### config.mk
export PLATFORM = asap7
export DESIGN_NAME = multicycle_issue_ctrl
export DESIGN_NICKNAME = d
export VERILOG_FILES = /design/src/rtl/multicycle_issue_ctrl.sv
export SDC_FILE = /design/constraint.sdc
export NUM_CORES = 1
export LEC_CHECK = 0
export BUFFER_PORTS_ARGS = -buffer_cell BUFx2_ASAP7_75t_R
export CORE_UTILIZATION = 55
export CORNER = BC
export DETAILED_ROUTE_END_ITERATION = 8
export GPL_TIMING_DRIVEN = 0
export PLACE_DENSITY = 0.81
export SLEW_MARGIN = 30
export SYNTH_ARGS = -nofsm -noshare
export SYNTH_HDL_FRONTEND = slang
export SYNTH_SLANG_ARGS = --single-unit
### constraint.sdc
# times in ps, capacitances in fF
create_clock -name CLK -period 390 [get_ports CLK]
set_input_delay 19.5 -clock CLK [delete_from_list [all_inputs] [get_ports CLK]]
set_output_delay 19.5 -clock CLK [all_outputs]
set_load 1 [all_outputs]
### src/rtl/multicycle_issue_ctrl.sv
// multicycle_issue_ctrl: scoreboard, per-unit start/done FSMs and a
// fixed-priority arbiter onto the spare register-file write port.
module multicycle_issue_ctrl #(
  parameter int NUM_UNITS = 2,
  parameter int UNIT_W    = 1,
  parameter int OP_W      = 2,
  parameter int DATA_W    = 32
) (
  input  logic                        CLK,
  input  logic                        RESET_N,
  input  logic                        IssueValid,
  input  logic                        IssueMulti,
  input  logic [UNIT_W-1:0]           IssueUnit,
  input  logic [OP_W-1:0]             IssueOp,
  input  logic [3:0]                  IssueRd,
  input  logic                        IssueRegW,
  input  logic [3:0]                  SrcRn,
  input  logic [3:0]                  SrcRm,
  input  logic                        SrcUseRn,
  input  logic                        SrcUseRm,
  output logic                        Stall,
  output logic                        IllegalIssue,
  output logic [NUM_UNITS-1:0]        UnitStart,
  output logic [NUM_UNITS*OP_W-1:0]   UnitOp,
  input  logic [NUM_UNITS-1:0]        UnitDone,
  input  logic [NUM_UNITS*DATA_W-1:0] UnitResult,
  input  logic                        WBPortFree,
  output logic                        WBEn,
  output logic [3:0]                  WBAddr,
  output logic [DATA_W-1:0]           WBData
);

  typedef enum logic [1:0] {
    S_IDLE,
    S_START,
    S_RUN,
    S_HOLD
  } st_e;

  st_e               st_q  [NUM_UNITS];
  st_e               st_d  [NUM_UNITS];
  logic [OP_W-1:0]   op_q  [NUM_UNITS];
  logic [OP_W-1:0]   op_d  [NUM_UNITS];
  logic [3:0]        rd_q  [NUM_UNITS];
  logic [3:0]        rd_d  [NUM_UNITS];
  logic [DATA_W-1:0] res_q [NUM_UNITS];
  logic [DATA_W-1:0] res_d [NUM_UNITS];

  logic [14:0]          busy_q, busy_d;
  logic [NUM_UNITS-1:0] start_q, start_d;

  logic [15:0]       busy16;
  logic              unit_ok;
  logic              sel_busy;
  logic              illegal;
  logic              hazard;
  logic              accept;
  logic              gnt_any;
  logic [UNIT_W-1:0] gnt_idx;

  // r15 reads as never busy; rejected ops never stall
  always_comb begin
    busy16   = {1'b0, busy_q};
    unit_ok  = 32'(IssueUnit) < NUM_UNITS;
    sel_busy = 1'b0;
    for (int i = 0; i < NUM_UNITS; i++) begin
      if (UNIT_W'(i) == IssueUnit && st_q[i] != S_IDLE)
        sel_busy = 1'b1;
    end
    illegal = IssueValid & IssueMulti &
              ((IssueRd == 4'd15) | ~unit_ok);
    hazard  = (SrcUseRn & busy16[SrcRn]) |
              (SrcUseRm & busy16[SrcRm]) |
              ((IssueRegW | IssueMulti) & busy16[IssueRd]) |
              (IssueMulti & sel_busy);
    Stall        = IssueValid & hazard & ~illegal;
    IllegalIssue = illegal;
    accept       = IssueValid & IssueMulti & ~Stall & ~illegal;
  end

  always_comb begin
    gnt_any = 1'b0;
    gnt_idx = '0;
    for (int i = 0; i < NUM_UNITS; i++) begin
      if (!gnt_any && WBPortFree && st_q[i] == S_HOLD) begin
        gnt_any = 1'b1;
        gnt_idx = UNIT_W'(i);
      end
    end
    WBEn   = gnt_any;
    WBAddr = gnt_any ? rd_q[gnt_idx] : 4'd0;
    WBData = gnt_any ? res_q[gnt_idx] : '0;
  end

  always_comb begin
    UnitOp = '0;
    for (int i = 0; i < NUM_UNITS; i++)
      UnitOp[i*OP_W +: OP_W] = op_q[i];
    UnitStart = start_q;
  end

  always_comb begin
    busy_d  = busy_q;
    start_d = '0;
    if (gnt_any && rd_q[gnt_idx] != 4'd15)
      busy_d[rd_q[gnt_idx]] = 1'b0;
    if (accept)
      busy_d[IssueRd] = 1'b1;
    for (int i = 0; i < NUM_UNITS; i++) begin
      st_d[i]  = st_q[i];
      op_d[i]  = op_q[i];
      rd_d[i]  = rd_q[i];
      res_d[i] = res_q[i];
      unique case (1'b1)
        st_q[i] == S_IDLE: begin
          if (accept && UNIT_W'(i) == IssueUnit) begin
            st_d[i]    = S_START;
            op_d[i]    = IssueOp;
            rd_d[i]    = IssueRd;
            start_d[i] = 1'b1;
          end
        end
        st_q[i] == S_START: st_d[i] = S_RUN;
        st_q[i] == S_RUN: begin
          if (UnitDone[i]) begin
            st_d[i]  = S_HOLD;
            res_d[i] = UnitResult[i*DATA_W +: DATA_W];
          end
        end
        st_q[i] == S_HOLD: begin
          if (gnt_any && gnt_idx == UNIT_W'(i))
            st_d[i] = S_IDLE;
        end
        default: ;
      endcase
    end
  end

  always_ff @(posedge CLK or negedge RESET_N) begin
    if (!RESET_N) begin
      busy_q  <= '0;
      start_q <= '0;
      for (int i = 0; i < NUM_UNITS; i++) begin
        st_q[i]  <= S_IDLE;
        op_q[i]  <= '0;
        rd_q[i]  <= '0;
        res_q[i] <= '0;
      end
    end else begin
      busy_q  <= busy_d;
      start_q <= start_d;
      for (int i = 0; i < NUM_UNITS; i++) begin
        st_q[i]  <= st_d[i];
        op_q[i]  <= op_d[i];
        rd_q[i]  <= rd_d[i];
        res_q[i] <= res_d[i];
      end
    end
  end

endmodule

==> flow_metrics.tcl, run 1 <==
set metrics [dict create \
    p_leak_nw 54.1 \
    gr-max-usage-layer "M2" \
    postCtsSetupBuffers 0 \
    layout_commonest_cell "BUFx2" \
    p_per_area_mw_per_mm2 17400 \
    grtUsagem3_pct 25.1 \
    syn_avg_cell_area_sq_um 0.135 \
    finalCriticalPeriod_ps 314 \
    antenna_cells 0 \
    finalHoldViolCount 0 \
    max_stage_delay_ps 55 \
    cp_cell_sequence "AND2x2, AO21x1, AND3x1, OR5x1, AND4x2, AND4x2, BUFx6f, NOR3x1, BUFx2" \
    start_util_pct 56.1 \
    crit_fanout 10 \
    wl_m3_um 963 \
    setup_ws_ps 76.1 \
    wl_m2_um 631 \
    boundaryPins 134 \
    netlist_area_sq_um 79.9 \
    area_growth_pct 32.9 \
    setup_viol 0 \
    endpoint_kind "output port" \
    worstHoldPathType "input port to register" \
    seqPwrFrac_pct 40.4 \
    yosysWarnings 1 \
    synth.distinct_cells 32 \
    portBuffers 130 \
    cts_buffer_depth 2 \
    fin_crit_sh_pct 80.5 \
    final_cells 1027 \
    gr-usage-m4_pct 3.28 \
    slew_headroom_pct 79.9 \
    dp.cells 906 \
    hold_ws_ps 2.50 \
    cts_tree "done" \
    drc 0 \
    drive_gt1_share_pct 44.1 \
    peakVddDrop_mv 4.20 \
    wl_per_cell_um 1.91 \
    die_w_um 14.1 \
    fin_area_sq_um 106 \
    drt_iter0_markers 125 \
    timing.clock.skew_ps 3.63 \
    ys_seq_area_share_pct 46.0 \
    grt_pass1_vias 6709 \
    timing.fmax_mhz 3190 \
    cts-hold-fix-buffers 105 \
    startpoint_type "register" \
    arrival_ps 294 \
    rows 44 \
    path_class "register to output port" \
    dr_wl_m4_um 271 \
    place_congestion 0.589 \
    cpMaxStageDelayCell "DFFASRHQNx1" \
    worstPathRequired_ps 371 \
    root_buffer "BUFx4" \
    drt_wl_total_um 1960 \
    clock_latency_ps 50 \
    intPower_mw 1.15 \
    die_y_um 14.1 \
    m2_usage_pct 27.5 \
    htree_levels 3 \
    detail_route.first_pass.iterations 4 \
    place_ws_ps 133 \
    synth-seq-cells 97 \
    combPwrFrac_pct 47.6 \
    cp_common_cell "AND4x2" \
    core_sq_um 142 \
    num_vias 6947 \
    clk_pin_slew_ps 21 \
    syn_inst 590 \
    worstMarginPinSlew_ps 64.4 \
    die-area_sq_um 197 \
    p_clk_share_pct 12.0 \
    fin_tns_setup_ps 0 \
    maxCapViolations 0 \
    fin_nets 1023 \
    cts_resized 0 \
    clkSinkCount 97 \
    mostFrequentLayoutCells "BUFx2 (265), DFFASRHQNx1 (97), TIEHIx1 (97)" \
    via_per_inst 6.76 \
    final-max-slew-violation-count 0 \
    rsz0062_at_grt "no" \
    grt_pass1_wl_um 3120 \
    ant_nets 0 \
    status "complete, no violations" \
    hpwl_um 1430 \
    cts_buffers 9 \
    place_area_sq_um 96.8 \
    track_usage_pct 12.2 \
    grt.overflow.total 0 \
    grt_max_degree 41 \
    sw_frac_of_total_pct 37.5 \
    switching_power_mw 0.693 \
]
## registers in the layout, summed over array words and instances, names as in the netlist
register   count
rd_q           8
busy_q        15
res_q         64
UnitOp         4
UnitStart      2
st_q           4
## kinds of logic (layout without fill, tap and decap cells)
family                 Yosys count  after routing  share of synthesized area, %
and+or+nand+nor                215            215                          24.1
AOI/OAI and AO/OA              170            170                          22.3
buffers and inverters          107            360                          7.52
DFF                             97             97                          46.0
other                            1             97                        0.0547
## worst paths after layout
path                       startpoint         to  slack, ps  cells after the start
max reg2reg                 busy_q[7]  UnitOp[0]        127                      7
min in group asynchronous     RESET_N  res_q[15]          3                      4
max                         busy_q[9]      Stall         76                      9
min                        IssueOp[0]  UnitOp[2]          2                      4
max in group asynchronous     RESET_N  res_q[61]        357                      4
min reg2reg                   rd_q[3]    rd_q[3]         39                      1
## synthesized netlist by cell type
master       count  area (sq um)
BUFx12f          1         0.262
INVx1           73          3.19
AO32x2           4         0.525
AO32x1           6         0.700
DFFASRHQNx1     97          36.8
AOI211x1         1         0.175
OA21x2          10          1.02
OAI21x1          3         0.350
BUFx3            1        0.0875
AO22x1           2         0.262
BUFx6f           2         0.292
NOR2x1          39          3.41
OR4x1            4         0.408
OR2x2            4         0.350
OR3x1            4         0.350
NAND3x1          1         0.160
AND2x2          63          5.51
BUFx2           29          2.11
NAND2x1         57          4.99
OA211x2         40          4.67
INVx2            1        0.0583
AOI21x1         17          1.98
AO31x2           3         0.700
AO222x2          1         0.175
AND4x2           2         0.233
AND3x1          31          2.71
TIEHIx1          1        0.0437
NOR3x1           1         0.160
OR5x1            2         0.233
AND5x1           2         0.233
AND4x1           5         0.510
AO21x1          83          7.26
## power groups by stage
stage / Sequential [mW] / Clock (mW) / Combinational [mW]
floorplan: 0.739 / 0 / 0.672
detailed placement: 0.756 / 0 / 0.843
global placement: 0.754 / 0 / 0.829
CTS: 0.743 / 0.223 / 0.870
finish: 0.746 / 0.222 / 0.880
global route: 0.755 / 0.232 / 0.916
## area by class of cell
type	instances	area [sq um]
multi-input combinational	385	37.1
sequential	97	36.8
fill	711	36.2
timing repair buffer	237	17.8
tie	97	4.24
inverter	74	3.25
buffer	33	2.76
tap	88	2.57
clock buffer	13	1.47
clock inverter	3	0.277
## metrics by stage
step	total power, mW	util, %
floorplan	1.41	-
global placement	1.58	67.5
detailed placement	1.60	68.0
CTS	1.84	74.6
global route	1.90	74.6
finish	1.85	74.6
## routing by layer
layer	vias to the layer above	share of wire, %
M7	-	0
M6	0	0
M5	0	4.9
M4	100	14
M3	616	49
M2	3665	32
M1	2566	-
## worst max-delay path: cells and delay by family, from the launching register on
family	cells	cell delay (ps)
simple gates	6	139
flops	1	55
buf+inv	2	36
compound gates	1	12
No activity file was read; power rests on OpenSTA's default activity.
==> inputs of run 2 (changes only) <==
==> constraint.sdc (replaced) <==
# times in ps, capacitances in fF
create_clock -name CLK -period 320 [get_ports CLK]
set_input_delay 16 -clock CLK [delete_from_list [all_inputs] [get_ports CLK]]
set_output_delay 16 -clock CLK [all_outputs]
set_load 1 [all_outputs]
==> run 2 against run 1 <==
  * Worst hold slack worse by 0.60 ps
  * Global-route usage is 0.23 points higher
  * Critical path depth stayed put
  * Die area stayed put
  * Via count is 1.3% higher
  * Sequential power is 22% higher
  * Sequential share of layout area is 0.58 points lower
==> flow_metrics.tcl, run 2 (same netlist as run 1, synthesis figures left out) <==
set metrics [dict create \
    grt_pass1_vias 6802 \
    fin_crit_sh_pct 97.4 \
    crit_fanout 10 \
    status "complete, no violations" \
    htree_levels 3 \
    arrival_ps 296 \
    setup_viol 0 \
    fin_nets 1048 \
    hpwl_um 1430 \
    fin_tns_setup_ps 0 \
    reg.largest.list "res_q x64, busy_q x15, rd_q x8" \
    die_w_um 14.1 \
    drt_iter0_markers 144 \
    final-max-slew-violation-count 0 \
    die-area_sq_um 197 \
    drc 0 \
    num-fill-cells 691 \
    root_buffer "BUFx4" \
    largest_reg_flops 64 \
    rsz0062_at_grt "no" \
    finalCriticalPeriod_ps 312 \
    clk_pin_slew_ps 22 \
    postCtsSetupBuffers 0 \
    portBuffers 130 \
    wl_m3_um 1010 \
    clock_latency_ps 50 \
    wl_m2_um 638 \
    via_per_inst 6.69 \
    p_per_area_mw_per_mm2 20900 \
    layout_commonest_cell "BUFx2" \
    maxCapViolations 0 \
    place_ws_ps 63.4 \
    dr_wl_m4_um 267 \
    detail_route.first_pass.iterations 4 \
    slew_headroom_pct 79.7 \
    antenna_cells 0 \
    drive_gt1_share_pct 45.5 \
    setup_ws_ps 8.24 \
    num_vias 7040 \
    area_growth_pct 35.2 \
    grt.overflow.total 0 \
    cts-hold-fix-buffers 118 \
    endpoint_kind "output port" \
    multi_input_area_sq_um 37.1 \
    clkSinkCount 97 \
    place_congestion 0.589 \
    place_area_sq_um 96.8 \
    worstHoldPathType "input port to register" \
    boundaryPins 134 \
    die_y_um 14.1 \
    wl_per_cell_um 1.92 \
    mostFrequentLayoutCells "BUFx2 (290), DFFASRHQNx1 (97), TIEHIx1 (97)" \
    worstPathRequired_ps 304 \
    grt_max_degree 41 \
    fin_area_sq_um 108 \
    top_register "res_q" \
    path_class "register to output port" \
    finalHoldViolCount 0 \
    hold_ws_ps 1.89 \
    drt_wl_total_um 2020 \
    cts_buffers 9 \
    cts_buffer_depth 2 \
    cts_tree "done" \
    peakVddDrop_mv 5.26 \
    timing.clock.skew_ps 4.44 \
    rows 44 \
    cts_resized 0 \
    timing.fmax_mhz 3210 \
    worstMarginPinSlew_ps 64.8 \
    p_leak_nw 55.2 \
    startpoint_type "register" \
    start_util_pct 56.1 \
    final-seq-area_sq_um 36.8 \
    core_sq_um 142 \
    track_usage_pct 12.4 \
    grt_pass1_wl_um 3170 \
    ant_nets 0 \
]
==> run 2: cell count changes in the layout (fill, tap and decap cells not counted), sizes merged <==
cell / change
BUF: +25
==> run 2: worst max-delay path: stages, from the launching register on <==
cell         delay, ps
DFFASRHQNx1         55
AND2x2              20
AO21x1              12
AND3x1              18
OR5x1               17
AND4x2              35
AND4x2              37
BUFx6f              20
NOR3x1              12
BUFx2               16
==> run 2: per-layer routing <==
metal / up-vias / share of wire, % / GRT usage [%]
M7: - / 0 / 0
M6: 0 / 0 / 0
M5: 0 / 5.0 / 4.12
M4: 102 / 13 / 3.38
M3: 622 / 50 / 26.1
M2: 3700 / 32 / 27.3
M1: 2616 / - / -
==> run 2: where the power goes <==
group	switching (mW)	leakage, nW	internal, mW
sequential	0.162	11.2	0.749
combinational	0.535	42.7	0.546
clock	0.154	1.36	0.117
total	0.851	55.2	1.41
==> run 2: layout make-up <==
type / count / share of cell area [%]
Clock buffer: 13 / 1.36
Sequential cell: 97 / 34.0
Tap cell: 88 / 2.38
Inverter: 74 / 3.01
Tie cell: 97 / 3.93
Buffer: 33 / 2.55
Multi-Input combinational cell: 385 / 34.3
Clock inverter: 3 / 0.256
Timing Repair Buffer: 262 / 18.2
==> run 2: path summary, 6_finish.rpt <==
check / startpoint / to / cells after the start / slack (ps)
max: busy_q[9] / Stall / 9 / 8
min: UnitResult[62] / res_q[30] / 4 / 2
max reg2reg: busy_q[7] / UnitOp[0] / 7 / 57
min reg2reg: rd_q[3] / rd_q[3] / 1 / 39
max in group asynchronous: RESET_N / res_q[61] / 5 / 278
min in group asynchronous: RESET_N / res_q[15] / 5 / 9
==> run 2: per-stage QoR <==
stage	instances	power [mW]	utilization, %
after floorplan	686	1.72	-
final	1052	2.26	75.8
after global placement	904	1.93	67.5
after detailed placement	906	1.95	68.0
after global routing	1052	2.33	75.8
after CTS	1040	2.24	75.2
==> inputs of run 3 (changes only) <==
--- a/config.mk
+++ b/config.mk
@@ -6,11 +6,13 @@
 export NUM_CORES = 1
 export LEC_CHECK = 0
 export BUFFER_PORTS_ARGS = -buffer_cell BUFx2_ASAP7_75t_R
-export CORE_UTILIZATION = 55
+export CORE_UTILIZATION = 25
 export CORNER = BC
 export DETAILED_ROUTE_END_ITERATION = 8
 export GPL_TIMING_DRIVEN = 0
-export PLACE_DENSITY = 0.81
+export HOLD_SLACK_MARGIN = 3.0
+export MAX_ROUTING_LAYER = M5
+export PLACE_DENSITY = 0.45
 export SLEW_MARGIN = 30
 export SYNTH_ARGS = -nofsm -noshare
 export SYNTH_HDL_FRONTEND = slang
==> run 3 against run 2 <==
  * Largest power group unchanged
  * Die area rose by 100%
  * First-iteration DRC count fell by 18%
  * Clock skew fell by 0.079 ps
  * Worst setup slack improved by 2.5 ps
  * Cell area rose by 5.4%
  * Routed wire length rose by 13%
  * Combinational power rose by 11%
  * Sequential cell count did not move
  * Via count fell by 0.36%
  * Worst hold slack improved by 3.1 ps
  * Register-to-register slack barely moved
  * Sequential power fell by 1%
==> flow_metrics.tcl, run 3 (same netlist as run 1, synthesis figures left out) <==
set metrics [dict create \
    boundaryPins 134 \
    hold_ws_ps 5.02 \
    finalCriticalPeriod_ps 309 \
    fin_nets 1101 \
    dr_wl_m4_um 144 \
    endpoint_kind "output port" \
    grt_pass1_wl_um 3530 \
    wl_per_cell_um 1.98 \
    fin_crit_sh_pct 96.6 \
    cts_buffer_depth 2 \
    final_cells 1147 \
    timing.fmax_mhz 3230 \
    rows 65 \
    cpMaxStageDelayCell "DFFASRHQNx1" \
    gr-usage-m4_pct 1.67 \
    p_leak_nw 57.7 \
    grt_max_degree 35 \
    fin_tns_setup_ps 0 \
    reg.largest.list "res_q x64, busy_q x15, rd_q x8" \
    cp_common_cell "AND4x2" \
    max_stage_delay_ps 58 \
    num-fill-cells 1690 \
    crit_fanout 10 \
    finalHoldViolCount 0 \
    area_growth_pct 42.5 \
    p_per_area_mw_per_mm2 20900 \
    layout_commonest_cell "BUFx2" \
    cp_cell_sequence "AND2x2, AO21x1, AO222x2, OR4x1, AND4x2, AND4x2, BUFx6f, NOR3x1, BUFx2" \
    drc 0 \
    worstMarginPinSlew_ps 126 \
    ant_nets 0 \
    start_util_pct 25.5 \
    cts_tree "done" \
    clk_pin_slew_ps 24 \
    status "complete, no violations" \
    gr-max-usage-layer "M2" \
    cts_buffers 9 \
    rsz0062_at_grt "no" \
    grt_pass1_vias 6757 \
    detail_route.first_pass.iterations 4 \
    htree_levels 3 \
    drive_gt1_share_pct 48.4 \
    largest_reg_flops 64 \
    mostFrequentLayoutCells "BUFx2 (336), DFFASRHQNx1 (97), TIEHIx1 (97)" \
    grtUsagem3_pct 14.6 \
    startpoint_type "register" \
    path_class "register to output port" \
    dp.cells 948 \
    worstPathRequired_ps 304 \
    die_y_um 19.9 \
    maxCapViolations 0 \
    place_congestion 0.574 \
    worstHoldPathType "input port to register" \
    num_vias 7015 \
    place_area_sq_um 98.0 \
    m2_usage_pct 16.7 \
    hpwl_um 1660 \
    slew_headroom_pct 60.7 \
    antenna_cells 0 \
    track_usage_pct 9.29 \
    portBuffers 130 \
    drt_iter0_markers 118 \
    drt_wl_total_um 2270 \
    peakVddDrop_mv 3.57 \
    final-max-slew-violation-count 0 \
    grt.overflow.total 0 \
    wl_m3_um 1100 \
    die-area_sq_um 395 \
    top_register "res_q" \
    clock_latency_ps 51 \
    core_sq_um 313 \
    arrival_ps 293 \
    timing.clock.skew_ps 4.36 \
    setup_viol 0 \
    via_per_inst 6.12 \
    cts_resized 0 \
    wl_m2_um 952 \
    fin_area_sq_um 114 \
    die_w_um 19.9 \
    clkSinkCount 97 \
    root_buffer "BUFx4" \
]
[run 3: cell type report]
cell class | instances | area [sq um] | share of cell area, %
Inverter | 74 | 3.25 | 2.86
Clock buffer | 10 | 1.09 | 0.961
Buffer | 33 | 2.76 | 2.42
Tie cell | 97 | 4.24 | 3.73
Multi-Input combinational cell | 385 | 37.1 | 32.6
Clock inverter | 6 | 1.30 | 1.14
Tap cell | 130 | 3.79 | 3.33
Timing Repair Buffer | 315 | 23.5 | 20.7
Sequential cell | 97 | 36.8 | 32.3
[run 3: path summary, 6_finish.rpt]
path | cells past startpoint | from | slack [ps] | to
max in group asynchronous | 7 | RESET_N | 247 | busy_q[14]
setup / recovery | 9 | busy_q[3] | 11 | Stall
min in group asynchronous | 6 | RESET_N | 16 | res_q[20]
hold reg to reg | 1 | rd_q[0] | 39 | rd_q[0]
setup reg to reg | 7 | busy_q[3] | 56 | UnitOp[3]
hold / removal | 3 | IssueMulti | 5 | busy_q[5]
[run 3: power breakdown]
group / switching [mW] / total, mW / internal (mW)
combinational: 0.563 / 1.20 / 0.634
clock: 0.183 / 0.283 / 0.100
sequential: 0.153 / 0.902 / 0.749
total: 0.900 / 2.38 / 1.48
[run 3: layer usage]
layer  share of wire [%]  vias up
M3                    48      317
M4                   6.3       74
M2                    42     3902
M1                     -     2722
M5                   3.5        0
M6                     0        0
M7                     0        -
[run 3: timing repair]
item / CTS / global route
endpoints found under the hold margin: 114 / 0
hold buffers: 178 / 0
endpoints found under the setup margin: 0 / 1
setup buffers: 0 / 5
[run 3: through the flow]
stage	utilization [%]	power, mW	setup WS, ps
floorplan	-	1.72	90.0
detailed placement	31.3	1.97	58.3
CTS	36.3	2.38	4.59
global placement	31.1	1.97	57.5
finish	36.4	2.38	10.8
global route	36.4	2.48	0.625
[run 3: critical path, delay by kind of cell (launching register included)]
| family | cells | cell delay (ps) |
|---|---|---|
| simple gates | 5 | 103 |
| flops | 1 | 58 |
| compound gates | 2 | 45 |
| buf+inv | 2 | 34 |
